$ cat src/rtl/gen_if_pkg.sv
// Shared types and constants for the generate-if datapath and its skid stage.
// The mode constants name the legal values of the transform-select parameter P.
package gen_if_pkg;

    typedef enum logic [1:0] {
        EMPTY = 2'd0,
        ONE   = 2'd1,
        TWO   = 2'd2
    } skid_state_e;

    localparam int GEN_IF_MODE_PASS = 0;
    localparam int GEN_IF_MODE_INC  = 1;

    localparam int GEN_IF_DEF_WIDTH = 8;
    localparam int GEN_IF_DEF_CNT_W = 16;

endpackage

$ cat src/rtl/gen_if_xform.sv
// P-selected data transform (identity or +1 mod 2^WIDTH); combinational, no latency.
// Has no flow control of its own; only the selected datapath is elaborated.
module gen_if_xform
    import gen_if_pkg::*;
#(
    parameter int P     = GEN_IF_MODE_PASS,
    parameter int WIDTH = GEN_IF_DEF_WIDTH
) (
    input  logic [WIDTH-1:0] din,
    output logic [WIDTH-1:0] dout
);

    generate
        if (P == GEN_IF_MODE_PASS) begin : g_pass
            assign dout = din;
        end else if (P == GEN_IF_MODE_INC) begin : g_inc
            assign dout = din + WIDTH'(1);
        end else begin : g_bad_p
            $error("gen_if_xform: P must be 0 (pass) or 1 (increment)");
            assign dout = din;
        end
    endgenerate

endmodule

$ cat src/rtl/gen_if_skid_stage.sv
// Registered valid/ready stage applying the P-selected transform on capture; 1-cycle latency when empty.
// Backpressure via a 2-entry skid so in_ready stays registered at full rate; GEN_IF_SKID_STATS_EN adds beat_cnt.
module gen_if_skid_stage
    import gen_if_pkg::*;
#(
    parameter int P     = GEN_IF_MODE_PASS,
    parameter int WIDTH = GEN_IF_DEF_WIDTH,
    parameter int CNT_W = GEN_IF_DEF_CNT_W
) (
    input  logic             clk,
    input  logic             rst_n,
    input  logic             in_valid,
    output logic             in_ready,
    input  logic [WIDTH-1:0] in_data,
    output logic             out_valid,
    input  logic             out_ready,
    output logic [WIDTH-1:0] out_data
`ifdef GEN_IF_SKID_STATS_EN
    ,
    output logic [CNT_W-1:0] beat_cnt
`endif
);

    generate
        if (WIDTH < 1) begin : g_bad_width
            $error("gen_if_skid_stage: WIDTH must be >= 1");
        end
        if (CNT_W < 1) begin : g_bad_cnt_w
            $error("gen_if_skid_stage: CNT_W must be >= 1");
        end
    endgenerate

    skid_state_e      state_q, state_d;
    logic [WIDTH-1:0] data_q, data_d;
    logic [WIDTH-1:0] skid_q, skid_d;
    logic             out_valid_q, out_valid_d;
    logic             in_ready_q, in_ready_d;
    logic [WIDTH-1:0] xf_data;
    logic             in_fire;
    logic             out_fire;

    gen_if_xform #(
        .P     (P),
        .WIDTH (WIDTH)
    ) u_xform (
        .din  (in_data),
        .dout (xf_data)
    );

    // in_ready_q is already low in TWO, so only the output can fire there.
    assign in_fire  = in_valid & in_ready_q;
    assign out_fire = out_valid_q & out_ready;

    always_comb begin
        state_d = state_q;
        data_d  = data_q;
        skid_d  = skid_q;
        case (state_q)
            EMPTY: begin
                if (in_fire) begin
                    state_d = ONE;
                    data_d  = xf_data;
                end
            end
            ONE: begin
                if (in_fire && out_fire) begin
                    data_d = xf_data;
                end else if (in_fire) begin
                    state_d = TWO;
                    skid_d  = xf_data;
                end else if (out_fire) begin
                    state_d = EMPTY;
                end
            end
            TWO: begin
                if (out_fire) begin
                    state_d = ONE;
                    data_d  = skid_q;
                end
            end
            default: state_d = EMPTY;
        endcase
        out_valid_d = (state_d != EMPTY);
        in_ready_d  = (state_d != TWO);
    end

    always_ff @(posedge clk) begin
        if (!rst_n) begin
            state_q     <= EMPTY;
            data_q      <= '0;
            skid_q      <= '0;
            out_valid_q <= 1'b0;
            in_ready_q  <= 1'b0;
        end else begin
            state_q     <= state_d;
            data_q      <= data_d;
            skid_q      <= skid_d;
            out_valid_q <= out_valid_d;
            in_ready_q  <= in_ready_d;
        end
    end

    assign in_ready  = in_ready_q;
    assign out_valid = out_valid_q;
    assign out_data  = data_q;

`ifdef GEN_IF_SKID_STATS_EN
    logic [CNT_W-1:0] beat_cnt_q, beat_cnt_d;

    always_comb begin
        beat_cnt_d = beat_cnt_q;
        if (out_fire) begin
            beat_cnt_d = beat_cnt_q + CNT_W'(1);
        end
    end

    always_ff @(posedge clk) begin
        if (!rst_n) begin
            beat_cnt_q <= '0;
        end else begin
            beat_cnt_q <= beat_cnt_d;
        end
    end

    assign beat_cnt = beat_cnt_q;
`endif

endmodule

$ cat config.mk
export PLATFORM = asap7
export DESIGN_NAME = gen_if_skid_stage
export DESIGN_NICKNAME = d
export VERILOG_FILES = /design/src/rtl/gen_if_pkg.sv /design/src/rtl/gen_if_xform.sv /design/src/rtl/gen_if_skid_stage.sv
export SDC_FILE = /design/constraint.sdc
export NUM_CORES = 1
export LEC_CHECK = 0
export BUFFER_PORTS_ARGS = -buffer_cell BUFx2_ASAP7_75t_R
export CAP_MARGIN = 5
export CORE_MARGIN = 2.5
export CORE_UTILIZATION = 35
export CORNER = BC
export CTS_BUF_LIST = BUFx2_ASAP7_75t_R BUFx4_ASAP7_75t_R BUFx8_ASAP7_75t_R
export DETAILED_ROUTE_END_ITERATION = 8
export SLEW_MARGIN = 10
export SYNTH_ARGS = -nofsm -noshare
export SYNTH_HDL_FRONTEND = slang
export SYNTH_SLANG_ARGS = --single-unit
export TNS_END_PERCENT = 50
$ cat constraint.sdc
# times in ps, capacitances in fF
create_clock -name clk -period 330 [get_ports clk]
set_input_delay 66 -clock clk [delete_from_list [all_inputs] [get_ports clk]]
set_output_delay 66 -clock clk [all_outputs]
set_load 5 [all_outputs]
Yosys cells after proc, flatten, opt, wreduce, memory -nomap -nowiden
Index checks and enable logic that the tools add are counted.
{"block": "classes", "n_addsub": 0, "multipliers": 0, "div_mod_pow": 0, "n_lt_le_gt_ge": 0, "n_eq_ne": 6, "n_shift": 0, "n_mux": 10, "bitwise": 3, "n_reduce_logical": 6}
{"op": "two-way mux 8 bit", "count": 3}
{"op": "case mux 8 bit (3 select lines)", "count": 1}
{"op": "two-way mux 2 bit", "count": 5}
{"op": "!= test 2 bit (second input constant)", "count": 4}
{"op": "case mux 2 bit (3 select lines)", "count": 1}
{"op": "AND reduction 4 bit", "count": 1}
{"op": "AND reduction 3 bit", "count": 1}
{"op": "nonzero test 3 bit", "count": 1}
{"op": "bitwise AND 1 bit", "count": 2}
{"op": "== test 2 x 1 -> 1 bit (second input constant)", "count": 1}
{"op": "== test 2 bit (second input constant)", "count": 1}
{"op": "logical NOT 2 bit", "count": 1}
{"op": "nonzero test 2 bit", "count": 1}
{"op": "logical AND 1 bit", "count": 1}
{"op": "NOT 1 bit", "count": 1}
{"block": "totals", "reg_bits": 20, "latchBits": 0, "ram_bits": 0, "romBits": 0, "inputBits": 12, "out_inout_bits": 10, "memories": 0}

Longest topological paths before layout
Gate-level depths: netlist of the first run.
{"block": "logic_depth", "word_depth": 6, "ltp_mapped": 5, "ltp_nobuf": 4}

Hierarchy
Synthesis of the first run repeated with hierarchy kept, for this count alone.
{"block": "unflattened", "hier_cells": 133, "area_unflattened_um2": 15.615}
{"module": "gen_if_skid_stage", "n_inst": 1, "cells_each": 125, "area_per_inst_um2": 15.032, "seq_area_each_um2": 5.832}
{"module": "gen_if_xform", "n_inst": 1, "cells_each": 8, "area_per_inst_um2": 0.583, "seq_area_each_um2": 0.000}

Least setup slack after synthesis of the first run
No wires, ideal clock.
{"block": "synth_timing", "path_type": "input -> register", "startpoint": "input in_valid", "endpoint": "register skid_q[0]", "setup_time_ps": 10.1, "arrival_ps": 160.3, "required_time_ps": 319.9, "slack_ps": 159.6, "stages": 5, "cell_sequence": "INVx1 OR4x1 BUFx6f OR3x1 OA211x2"}
{"block": "synth_via", "elab_chain_cells": 4}
{"item": "from (decl)", "line": "gen_if_skid_stage.sv:12", "source": "input logic in_valid,"}
{"item": "bitwise AND 1 bit (*)", "line": "gen_if_skid_stage.sv:51", "source": "assign in_fire = in_valid & in_ready_q;"}
{"item": "logical AND 1 bit", "line": "gen_if_skid_stage.sv:66", "source": "if (in_fire && out_fire) begin"}
{"item": "NOT 1 bit (no source line)"}
{"item": "AND reduction 3 bit (no source line) (*)"}
{"item": "to (signal assigned)", "line": "gen_if_skid_stage.sv:97", "source": "skid_q <= skid_d;"}
{"item": "to (decl)", "line": "gen_if_skid_stage.sv:35", "source": "logic [WIDTH-1:0] skid_q, skid_d;"}
Mark *: on every way between the ends. The rest lies on a longest branch, timed or not.
A chain may end at the register's enable or synchronous reset.

Worst setup path in the final report of the first run
{"block": "layout_timing", "startpoint": "register state_q[1]", "endpoint": "register skid_q[5]"}
{"block": "layout_via", "elab_chain_cells": 2}
{"item": "from (decl)", "line": "gen_if_skid_stage.sv:33", "source": "skid_state_e state_q, state_d;"}
{"item": "from (signal assigned)", "line": "gen_if_skid_stage.sv:95", "source": "state_q <= state_d;"}
{"item": "== test 2 x 1 -> 1 bit", "line": "gen_if_skid_stage.sv:58", "source": "case (state_q)"}
{"item": "AND reduction 3 bit (no source line)"}
No other way between the ends.

==> metrics.yaml, run 1 <==
setup_path:
  cp.required_ps: 357
  crit_family: "simple AND/OR/NAND/NOR gates"
  start_kind: "register"
  r2r_cells: 4
  r2r_setup_slack_ps: 150
  path_buf_inv: 1
  path_class: "reg -> reg"
  max_stage_delay_ps: 54
  worst-path-stages: 4
  arrival_ps: 208
  crit_chain: "INVx2 > OR4x1 > NOR2x2 > OA211x2"
  setup.worst_path.end_class: "register"
  slowest_stage: "OR4x1"
  critPathMaxFanout: 12
  reg2reg_from: "state_q[1]"
  r2r_end: "skid_q[5]"
cells_and_area:
  area_growth_pct: 17.2
  utilization: 0.438
  insertedDiodeCount: 0
  finalNonFillerCells: 188
  final_nets: 155
  drive_above_1_share: 0.493
flow_run:
  drv_cap: 0
logic_synthesis:
  synth.most_common_cell: "OA211x2"
  synth_nets: 137
  syn_inst: 125
  async_flop_share: 0
  synth_cell_types: 20
  yosysSeqAreaShare: 0.388
  synthTopCellsByCount: "OA211x2 (24), INVx1 (21), DFFHQNx1 (20)"
  synthFlopType: "DFFHQNx1"
  synth_top_area_share: 0.388
  ys_ff_latch: 20
  synth_area_leaders: "DFFHQNx1 (39%), OA211x2 (19%), AO21x1 (9.3%)"
  ys_warn_count: 1
  synth_top_cell_by_area: "DFFHQNx1"
  syn_avg_cell_area_sq_um: 0.120
  synth.cell_area_sq_um: 15.0
clock_network:
  ctsLongestPathBuffers: 2
  numCtsBuffers: 3
  cts_resized: 0
  htree_levels: 1
  post-cts-setup-buffers: 0
  clk_latency_ps: 34
  cts_tree: "done"
  path_clk_slew_ps: 26
  cts-root-buf: "BUFx2"
  numClockSinks: 20
  hold_buffers: 0
outcome:
  status: "complete, no violations"
grt:
  grt_usage: 0.0277
  grt_max_degree: 30
  grt_pass1_vias: 1030
  grt_pass1_wl_um: 487
  grt-ovfl-total: 0
pwr:
  sequentialPowerShare: 0.512
  p_int_uw: 145
  sw_frac_of_total: 0.275
  power.density_nw_per_um2: 11400
  combinationalPowerShare: 0.213
  cellLeakagePower_uw: 0.0111
  irDropWorstVdd_v: 0.00350
  clock_power_share: 0.275
  power_switching_uw: 55.0
sta:
  setup_viol: 0
  worstMarginPinSlew_ps: 67.2
  finalCritPeriodShare: 0.546
  hold_viol: 0
  period_minus_slack_ps: 180
  slew_viol_final: 0
  maxSlewHeadroom: 0.790
  setup_tns_ps: 0
  holdWs_ps: 52.3
  worst_clock_skew_ps: 2.36
  rsz0062_at_grt: "false"
  max_freq_mhz: 5550
  postLayoutSetupSlackWorst_ps: 150
floorplanning:
  die_y_um: 11.6
  core_sq_um: 40.2
  start_util: 0.374
  rows: 23
  dieArea_sq_um: 133
  boundaryPins: 22
  die_x_um: 11.6
routing:
  finalWirelength_um: 306
  viasPerCell: 5.80
  wl_per_cell_um: 1.63
  dr.first_iter.drc_count: 32
  drc: 0
  num_vias: 1090
  ant_nets: 0
  drtPass1Iterations: 2
min_path:
  hp-start: "skid_q[3]"
  holdPathEnd: "skid_q[3]"
  hold_class: "reg -> reg"
  hold_depth: 2
placed_design:
  post-place-ws_ps: 131
  hpwl_um: 240
  port_buffers: 21
  gp_congestion: 0.465
  placed_cells: 184
[tightest hold or removal path: stages (launching register included)]
cell and delay, ps:
DFFHQNx1 37, INVx1 7, OA211x2 21
[per-stage QoR]
| step | instance area [sq um] | total power, uW |
|---|---|---|
| final | 17.6 | 200 |
| after global routing | 17.6 | 207 |
| after CTS | 17.6 | 202 |
| after detailed placement | 17.2 | 149 |
| after global placement | 17.2 | 149 |
| after floorplan | 15.0 | 141 |
[state kept, by name (all words and copies together), names as in the netlist]
signal and cells:
skid_q 8, in_ready 1, out_data 8, out_valid 1, state_q 2
[kinds of logic after synthesis]
kind of cell / Yosys count / synth area share
DFF: 20 / 0.388
AOI/OAI and AO/OA: 46 / 0.323
xor gates and xnor gates: 1 / 0.0107
buffers and inverters: 31 / 0.114
and+or+nand+nor: 27 / 0.164
[final cells by class]
class | count | area, sq um
flip-flops and latches | 20 | 5.83
inverters | 23 | 1.04
multi-input cells | 74 | 7.48
repair buffers | 21 | 1.53
fillers | 227 | 22.6
well taps | 46 | 1.34
clock buffers | 4 | 0.394
[metal layers]
| layer | vias to the layer above | track usage | routed length [um] |
|---|---|---|---|
| M1 | 462 | - | - |
| M2 | 560 | 0.0591 | 125 |
| M3 | 56 | 0.0478 | 127 |
| M4 | 12 | 0.0204 | 38 |
| M5 | 0 | 0.00935 | 15 |
| M6 | 0 | 0 | 0 |
| M7 | - | 0 | 0 |
[placed cells by master (no fill, tap or decap)]
cell       n
OR4x2      1
NOR2x1     1
BUFx8      1
BUFx2     24
AND2x2    13
NAND2x1    1
AO21x1    16
DFFHQNx1  20
INVx2      2
OAI21x1    1
OA21x2     3
XOR2x2     1
INVx1     21
OA211x2   24
OR3x1      9
OR4x1      1
NOR2x2     1
AOI21x1    1
AO32x1     1
[worst max path at each step]
| stage | startpoint | end |
|---|---|---|
| after floorplan | in_valid | skid_q[0] |
| after global placement | in_valid | skid_q[6] |
| after detailed placement | in_valid | skid_q[6] |
| after CTS | state_q[1] | skid_q[5] |
| after global routing | state_q[1] | skid_q[0] |
| final | state_q[1] | skid_q[5] |
[power by group through the flow]
stage                     Clock [uW]  Combinational (uW)  Sequential, uW
after global routing            59.2                44.8             103
final                           55.1                42.5             102
after CTS                       56.0                43.1             102
after global placement             0                42.7             106
after detailed placement           0                43.0             106
after floorplan                    0                36.6             105
Power figures use the tool's default switching activity.
==> inputs of run 2 (changes only) <==
Clock period 330 ps to 180 ps, I/O delays scaled along.
==> run 2 against run 1 <==
  * Sequential cell count unchanged
  * Setup slack got worse by 140 ps
  * Non-clock buffer count increased by 2
  * Clock power increased by 85%
  * Final area increased by 0.99%
  * Sequential power increased by 81%
  * Critical path depth unchanged
  * Via count increased by 2.2%
  * Worst hold slack got worse by 16 ps
  * Die area unchanged
  * First-iteration DRC count increased by 19%
  * Count of clock-buffer cells in the layout unchanged
  * Largest power group unchanged
==> metrics.yaml, run 2 (synthesis gave the netlist of run 1 again) <==
clock_network:
  numCtsBuffers: 3  # unchanged
  cts-root-buf: "BUFx2"  # unchanged
  cts_tree: "done"  # unchanged
  path_clk_slew_ps: 25  # was 26 ps
  hold_buffers: 0  # unchanged
  htree_levels: 1  # unchanged
  post-cts-setup-buffers: 0  # unchanged
  ctsLongestPathBuffers: 2  # unchanged
  clk_latency_ps: 34  # about the same
  numClockSinks: 20  # unchanged
  cts_resized: 0  # unchanged
sta:
  slew_viol_final: 0  # unchanged
  postLayoutSetupSlackWorst_ps: 14.7  # was 150 ps
  worst_clock_skew_ps: 1.75  # was 2.36 ps
  finalCritPeriodShare: 0.918  # was 0.546
  max_freq_mhz: 6050  # was 5550 MHz
  maxSlewHeadroom: 0.806  # was 0.790
  setup_viol: 0  # unchanged
  worstMarginPinSlew_ps: 61.9  # was 67.2 ps
  hold_viol: 0  # unchanged
  period_minus_slack_ps: 165  # was 180 ps
  setup_tns_ps: 0  # unchanged
  rsz0062_at_grt: "false"  # unchanged
cells_and_area:
  utilization: 0.442  # was 0.438
  area_growth_pct: 18.3  # was 17.2%
  num-fill-cells: 230  # was 227
  finalNonFillerCells: 190  # was 188
  final_cell_mix: "OA211x2 (24), BUFx2 (24), INVx1 (21)"  # unchanged
  drive_above_1_share: 0.500  # was 0.493
  insertedDiodeCount: 0  # unchanged
  final_nets: 157  # was 155
floorplanning:
  boundaryPins: 22  # unchanged
  core_sq_um: 40.2  # unchanged
  die_x_um: 11.6  # unchanged
  dieArea_sq_um: 133  # unchanged
  start_util: 0.374  # unchanged
  die_y_um: 11.6  # unchanged
  rows: 23  # unchanged
placed_design:
  gp_congestion: 0.460  # was 0.465
  post-place-ws_ps: 10.5  # was 131 ps
  port_buffers: 21  # unchanged
  hpwl_um: 241  # was 240 um
  placed_cells: 186  # was 184
routing:
  drtPass1Iterations: 3  # was 2
  ant_nets: 0  # unchanged
  finalWirelength_um: 306  # unchanged
  wl_per_cell_um: 1.61  # was 1.63 um
  num_vias: 1114  # was 1090
  viasPerCell: 5.86  # was 5.80
  dr.first_iter.drc_count: 38  # was 32
  drc: 0  # unchanged
setup_path:
  critPathMaxFanout: 10  # was 12
  setup.worst_path.end_class: "register"  # unchanged
  arrival_ps: 193  # was 208 ps
  cp.required_ps: 208  # was 357 ps
  start_kind: "register"  # unchanged
  path_class: "reg -> reg"  # unchanged
pwr:
  cellLeakagePower_uw: 0.0113  # was 0.0111 uW
  irDropWorstVdd_v: 0.00424  # was 0.00350 V
  power.density_nw_per_um2: 20800  # was 11400 nW/um^2
grt:
  grt_pass1_wl_um: 491  # was 487 um
  grt_usage: 0.0283  # was 0.0277
  grt_pass1_vias: 1064  # was 1030
  grt-ovfl-total: 0  # unchanged
  grt_max_degree: 30  # unchanged
outcome:
  status: "complete, no violations"  # unchanged
flow_run:
  drv_cap: 0  # unchanged
min_path:
  hold_class: "in -> reg"  # was reg -> reg
## run 2: per-layer routing
metal / global-route usage / wire length, um
M2: 0.0551 / 119
M3: 0.0505 / 128
M4: 0.0189 / 38
M5: 0.0151 / 19
M6: 0 / 0
M7: 0 / 0
## run 2: worst max-delay path, stage by stage (launching register included)
cell and delay, ps:
DFFHQNx1 50, INVx2 10, OR4x1 50, NOR2x2 24, OA211x2 24
## run 2: per-stage QoR
stage | instance area (sq um) | power (uW) | hold slack (ps)
final | 17.8 | 369 | 36.6
after global routing | 17.8 | 380 | 36.2
after CTS | 17.8 | 371 | 35.7
after detailed placement | 17.4 | 275 | 51.4
after global placement | 17.4 | 274 | 51.0
after floorplan | 15.0 | 259 | 50.3
## run 2: cell type report
class	count	area (sq um)	area share
Tap cell	46	1.34	0.0754
Timing Repair Buffer	23	1.71	0.0959
Clock buffer	4	0.394	0.0221
Multi-Input combinational cell	74	7.48	0.420
Sequential cell	20	5.83	0.328
Inverter	23	1.04	0.0582
## run 2: where the power goes
group          switching (uW)  internal [uW]
logic                    43.4           38.5
registers                4.41            181
clock network            54.3           47.7
## run 2: worst paths after layout
check | from | endpoint | slack [ps] | depth (start not counted)
max | state_q[1] | skid_q[2] | 15 | 4
min | rst_n | out_valid | 37 | 2
max reg2reg | state_q[1] | skid_q[2] | 15 | 4
min reg2reg | skid_q[0] | skid_q[0] | 52 | 2
==> inputs of run 3 (changes only) <==
Settings changed: CELL_PAD_IN_SITES_DETAIL_PLACEMENT from default to 1, CELL_PAD_IN_SITES_GLOBAL_PLACEMENT from default to 1, PLACE_DENSITY_LB_ADDON from default to 0.1, SETUP_SLACK_MARGIN from default to 30.0.
==> run 3 against run 2 <==
  * First-iteration DRC count shrank 13%
  * Sequential power is essentially flat
  * Count of clock-buffer cells in the layout is the same
  * Global-route usage grew 0.082 points
  * Critical path type unchanged
  * Highest routed layer unchanged
==> metrics.yaml, run 3 (synthesis gave the netlist of run 1 again) <==
clock_network:
  numClockSinks: 20  # unchanged
  numCtsBuffers: 3  # unchanged
  cts_tree: "done"  # unchanged
  htree_levels: 1  # unchanged
  cts-root-buf: "BUFx2"  # unchanged
  path_clk_slew_ps: 27  # was 25 ps
  hold_buffers: 0  # unchanged
  clk_latency_ps: 35  # was 34 ps
  ctsLongestPathBuffers: 2  # unchanged
floorplanning:
  dieArea_sq_um: 133  # unchanged
  rows: 23  # unchanged
  boundaryPins: 22  # unchanged
  die_y_um: 11.6  # unchanged
  start_util: 0.374  # unchanged
  core_sq_um: 40.2  # unchanged
  die_x_um: 11.6  # unchanged
placed_design:
  gp_congestion: 0.469  # was 0.460
  hpwl_um: 252  # was 241 um
  port_buffers: 21  # unchanged
sta:
  slew_viol_final: 0  # unchanged
  period_minus_slack_ps: 153  # was 165 ps
  setup_tns_ps: 0  # unchanged
  hold_viol: 0  # unchanged
  setup_viol: 0  # unchanged
  worstMarginPinSlew_ps: 65.0  # was 61.9 ps
  maxSlewHeadroom: 0.797  # was 0.806
  max_freq_mhz: 6520  # was 6050 MHz
  rsz0062_at_grt: "true"  # was false
  worst_clock_skew_ps: 2.27  # was 1.75 ps
  finalCritPeriodShare: 0.852  # was 0.918
setup_path:
  path_class: "reg -> reg"  # unchanged
  arrival_ps: 189  # was 193 ps
  crit_family: "simple AND/OR/NAND/NOR gates"  # unchanged
  path_buf_inv: 2  # was 1
  setup.worst_path.end_class: "register"  # unchanged
  slowest_stage: "DFFHQNx1"  # unchanged
  start_kind: "register"  # unchanged
  max_stage_delay_ps: 47  # was 50 ps
  critPathMaxFanout: 5  # was 10
  crit_chain: "INVx2 > OR4x1 > BUFx3 > OR3x1 > OA211x2"  # was INVx2 > OR4x1 > NOR2x2 > OA211x2
  cp.required_ps: 216  # was 208 ps
pwr:
  power.density_nw_per_um2: 20400  # was 20800 nW/um^2
  combinationalPowerShare: 0.229  # was 0.222
  irDropWorstVdd_v: 0.00493  # was 0.00424 V
  cellLeakagePower_uw: 0.0120  # was 0.0113 uW
  p_int_uw: 269  # was 267 uW
  sw_frac_of_total: 0.281  # was 0.277
  clock_power_share: 0.274  # was 0.276
  power_switching_uw: 105  # was 102 uW
  p_total_uw: 374  # was 369 uW
  sequentialPowerShare: 0.497  # was 0.502
grt:
  grt_usage: 0.0291  # was 0.0283
  grt_max_degree: 30  # unchanged
  grt_pass1_vias: 1054  # was 1064
  grt-ovfl-total: 0  # unchanged
  grt_pass1_wl_um: 516  # was 491 um
routing:
  wl_per_cell_um: 1.81  # was 1.61 um
  num_vias: 1157  # was 1114
  ant_nets: 0  # unchanged
  finalWirelength_um: 352  # was 306 um
  viasPerCell: 5.96  # was 5.86
  drtPass1Iterations: 2  # was 3
  drc: 0  # unchanged
  dr.first_iter.drc_count: 33  # was 38
cells_and_area:
  drive_above_1_share: 0.520  # was 0.500
  insertedDiodeCount: 0  # unchanged
  num-fill-cells: 302  # was 230
  final_nets: 161  # was 157
  area_growth_pct: 21.6  # was 18.3%
  final_cell_mix: "OA211x2 (24), BUFx2 (24), INVx1 (21)"  # unchanged
  utilization: 0.454  # was 0.442
flow_run:
  drv_cap: 0  # unchanged
min_path:
  hold_class: "in -> reg"  # unchanged
outcome:
  status: "complete, no violations"  # unchanged
run 3: stage by stage:
step,hold WS (ps),setup WS [ps],cell area [sq um],instances
2_1_floorplan,50.3,30.6,15.0,125
3_3_place_gp,51.7,21.2,17.5,187
3_5_place_dp,51.5,20.9,17.5,187
4_1_cts,36.8,26.2,18.0,191
5_1_grt,36.1,23.8,18.3,194
6_report,37.1,26.7,18.3,194
run 3: final timing paths:
kind / slack [ps] / endpoint / cells past startpoint / startpoint
worst max-delay path: 27 / skid_q[3] / 5 / state_q[1]
worst min-delay path: 37 / skid_q[5] / 3 / in_data[5]
worst max register to register: 27 / skid_q[3] / 5 / state_q[1]
worst min register to register: 53 / skid_q[3] / 2 / skid_q[3]
run 3: repair_timing:
action | in CTS | in global routing
endpoints found under the setup margin | 16 | 18
gates cloned | 0 | 2
resized for setup | 2 | 1
setup buffers | 0 | 1
pin swaps | 1 | 11
run 3: layer usage:
metal	global-route usage	vias to the layer above	routed length (um)
M7	0	-	0
M6	0	0	0
M5	0.0118	0	16
M4	0.0163	18	25
M3	0.0532	32	166
M2	0.0613	630	144
M1	-	477	-
run 3: area by class of cell:
type                       instances  area [sq um]  share of cell area
clock buffer                       4         0.394              0.0215
inverter                          23          1.04              0.0566
multi-input combinational         75          7.65               0.419
sequential                        20          5.83               0.319
tap                               46          1.34              0.0734
timing repair buffer              26          2.03               0.111
run 3: worst register-to-register path: stages, from the launching register on:
cell,delay [ps]
DFFHQNx1,47
INVx2,11
OR4x1,31
BUFx3,20
OR3x1,20
OA211x2,25
run 3: power groups by stage:
stage	Clock, uW	Sequential [uW]	Combinational [uW]
global route	108	186	89.8
detailed placement	0	192	84.1
CTS	103	185	85.0
global placement	0	192	83.5
floorplan	0	192	67.1
finish	103	186	85.6
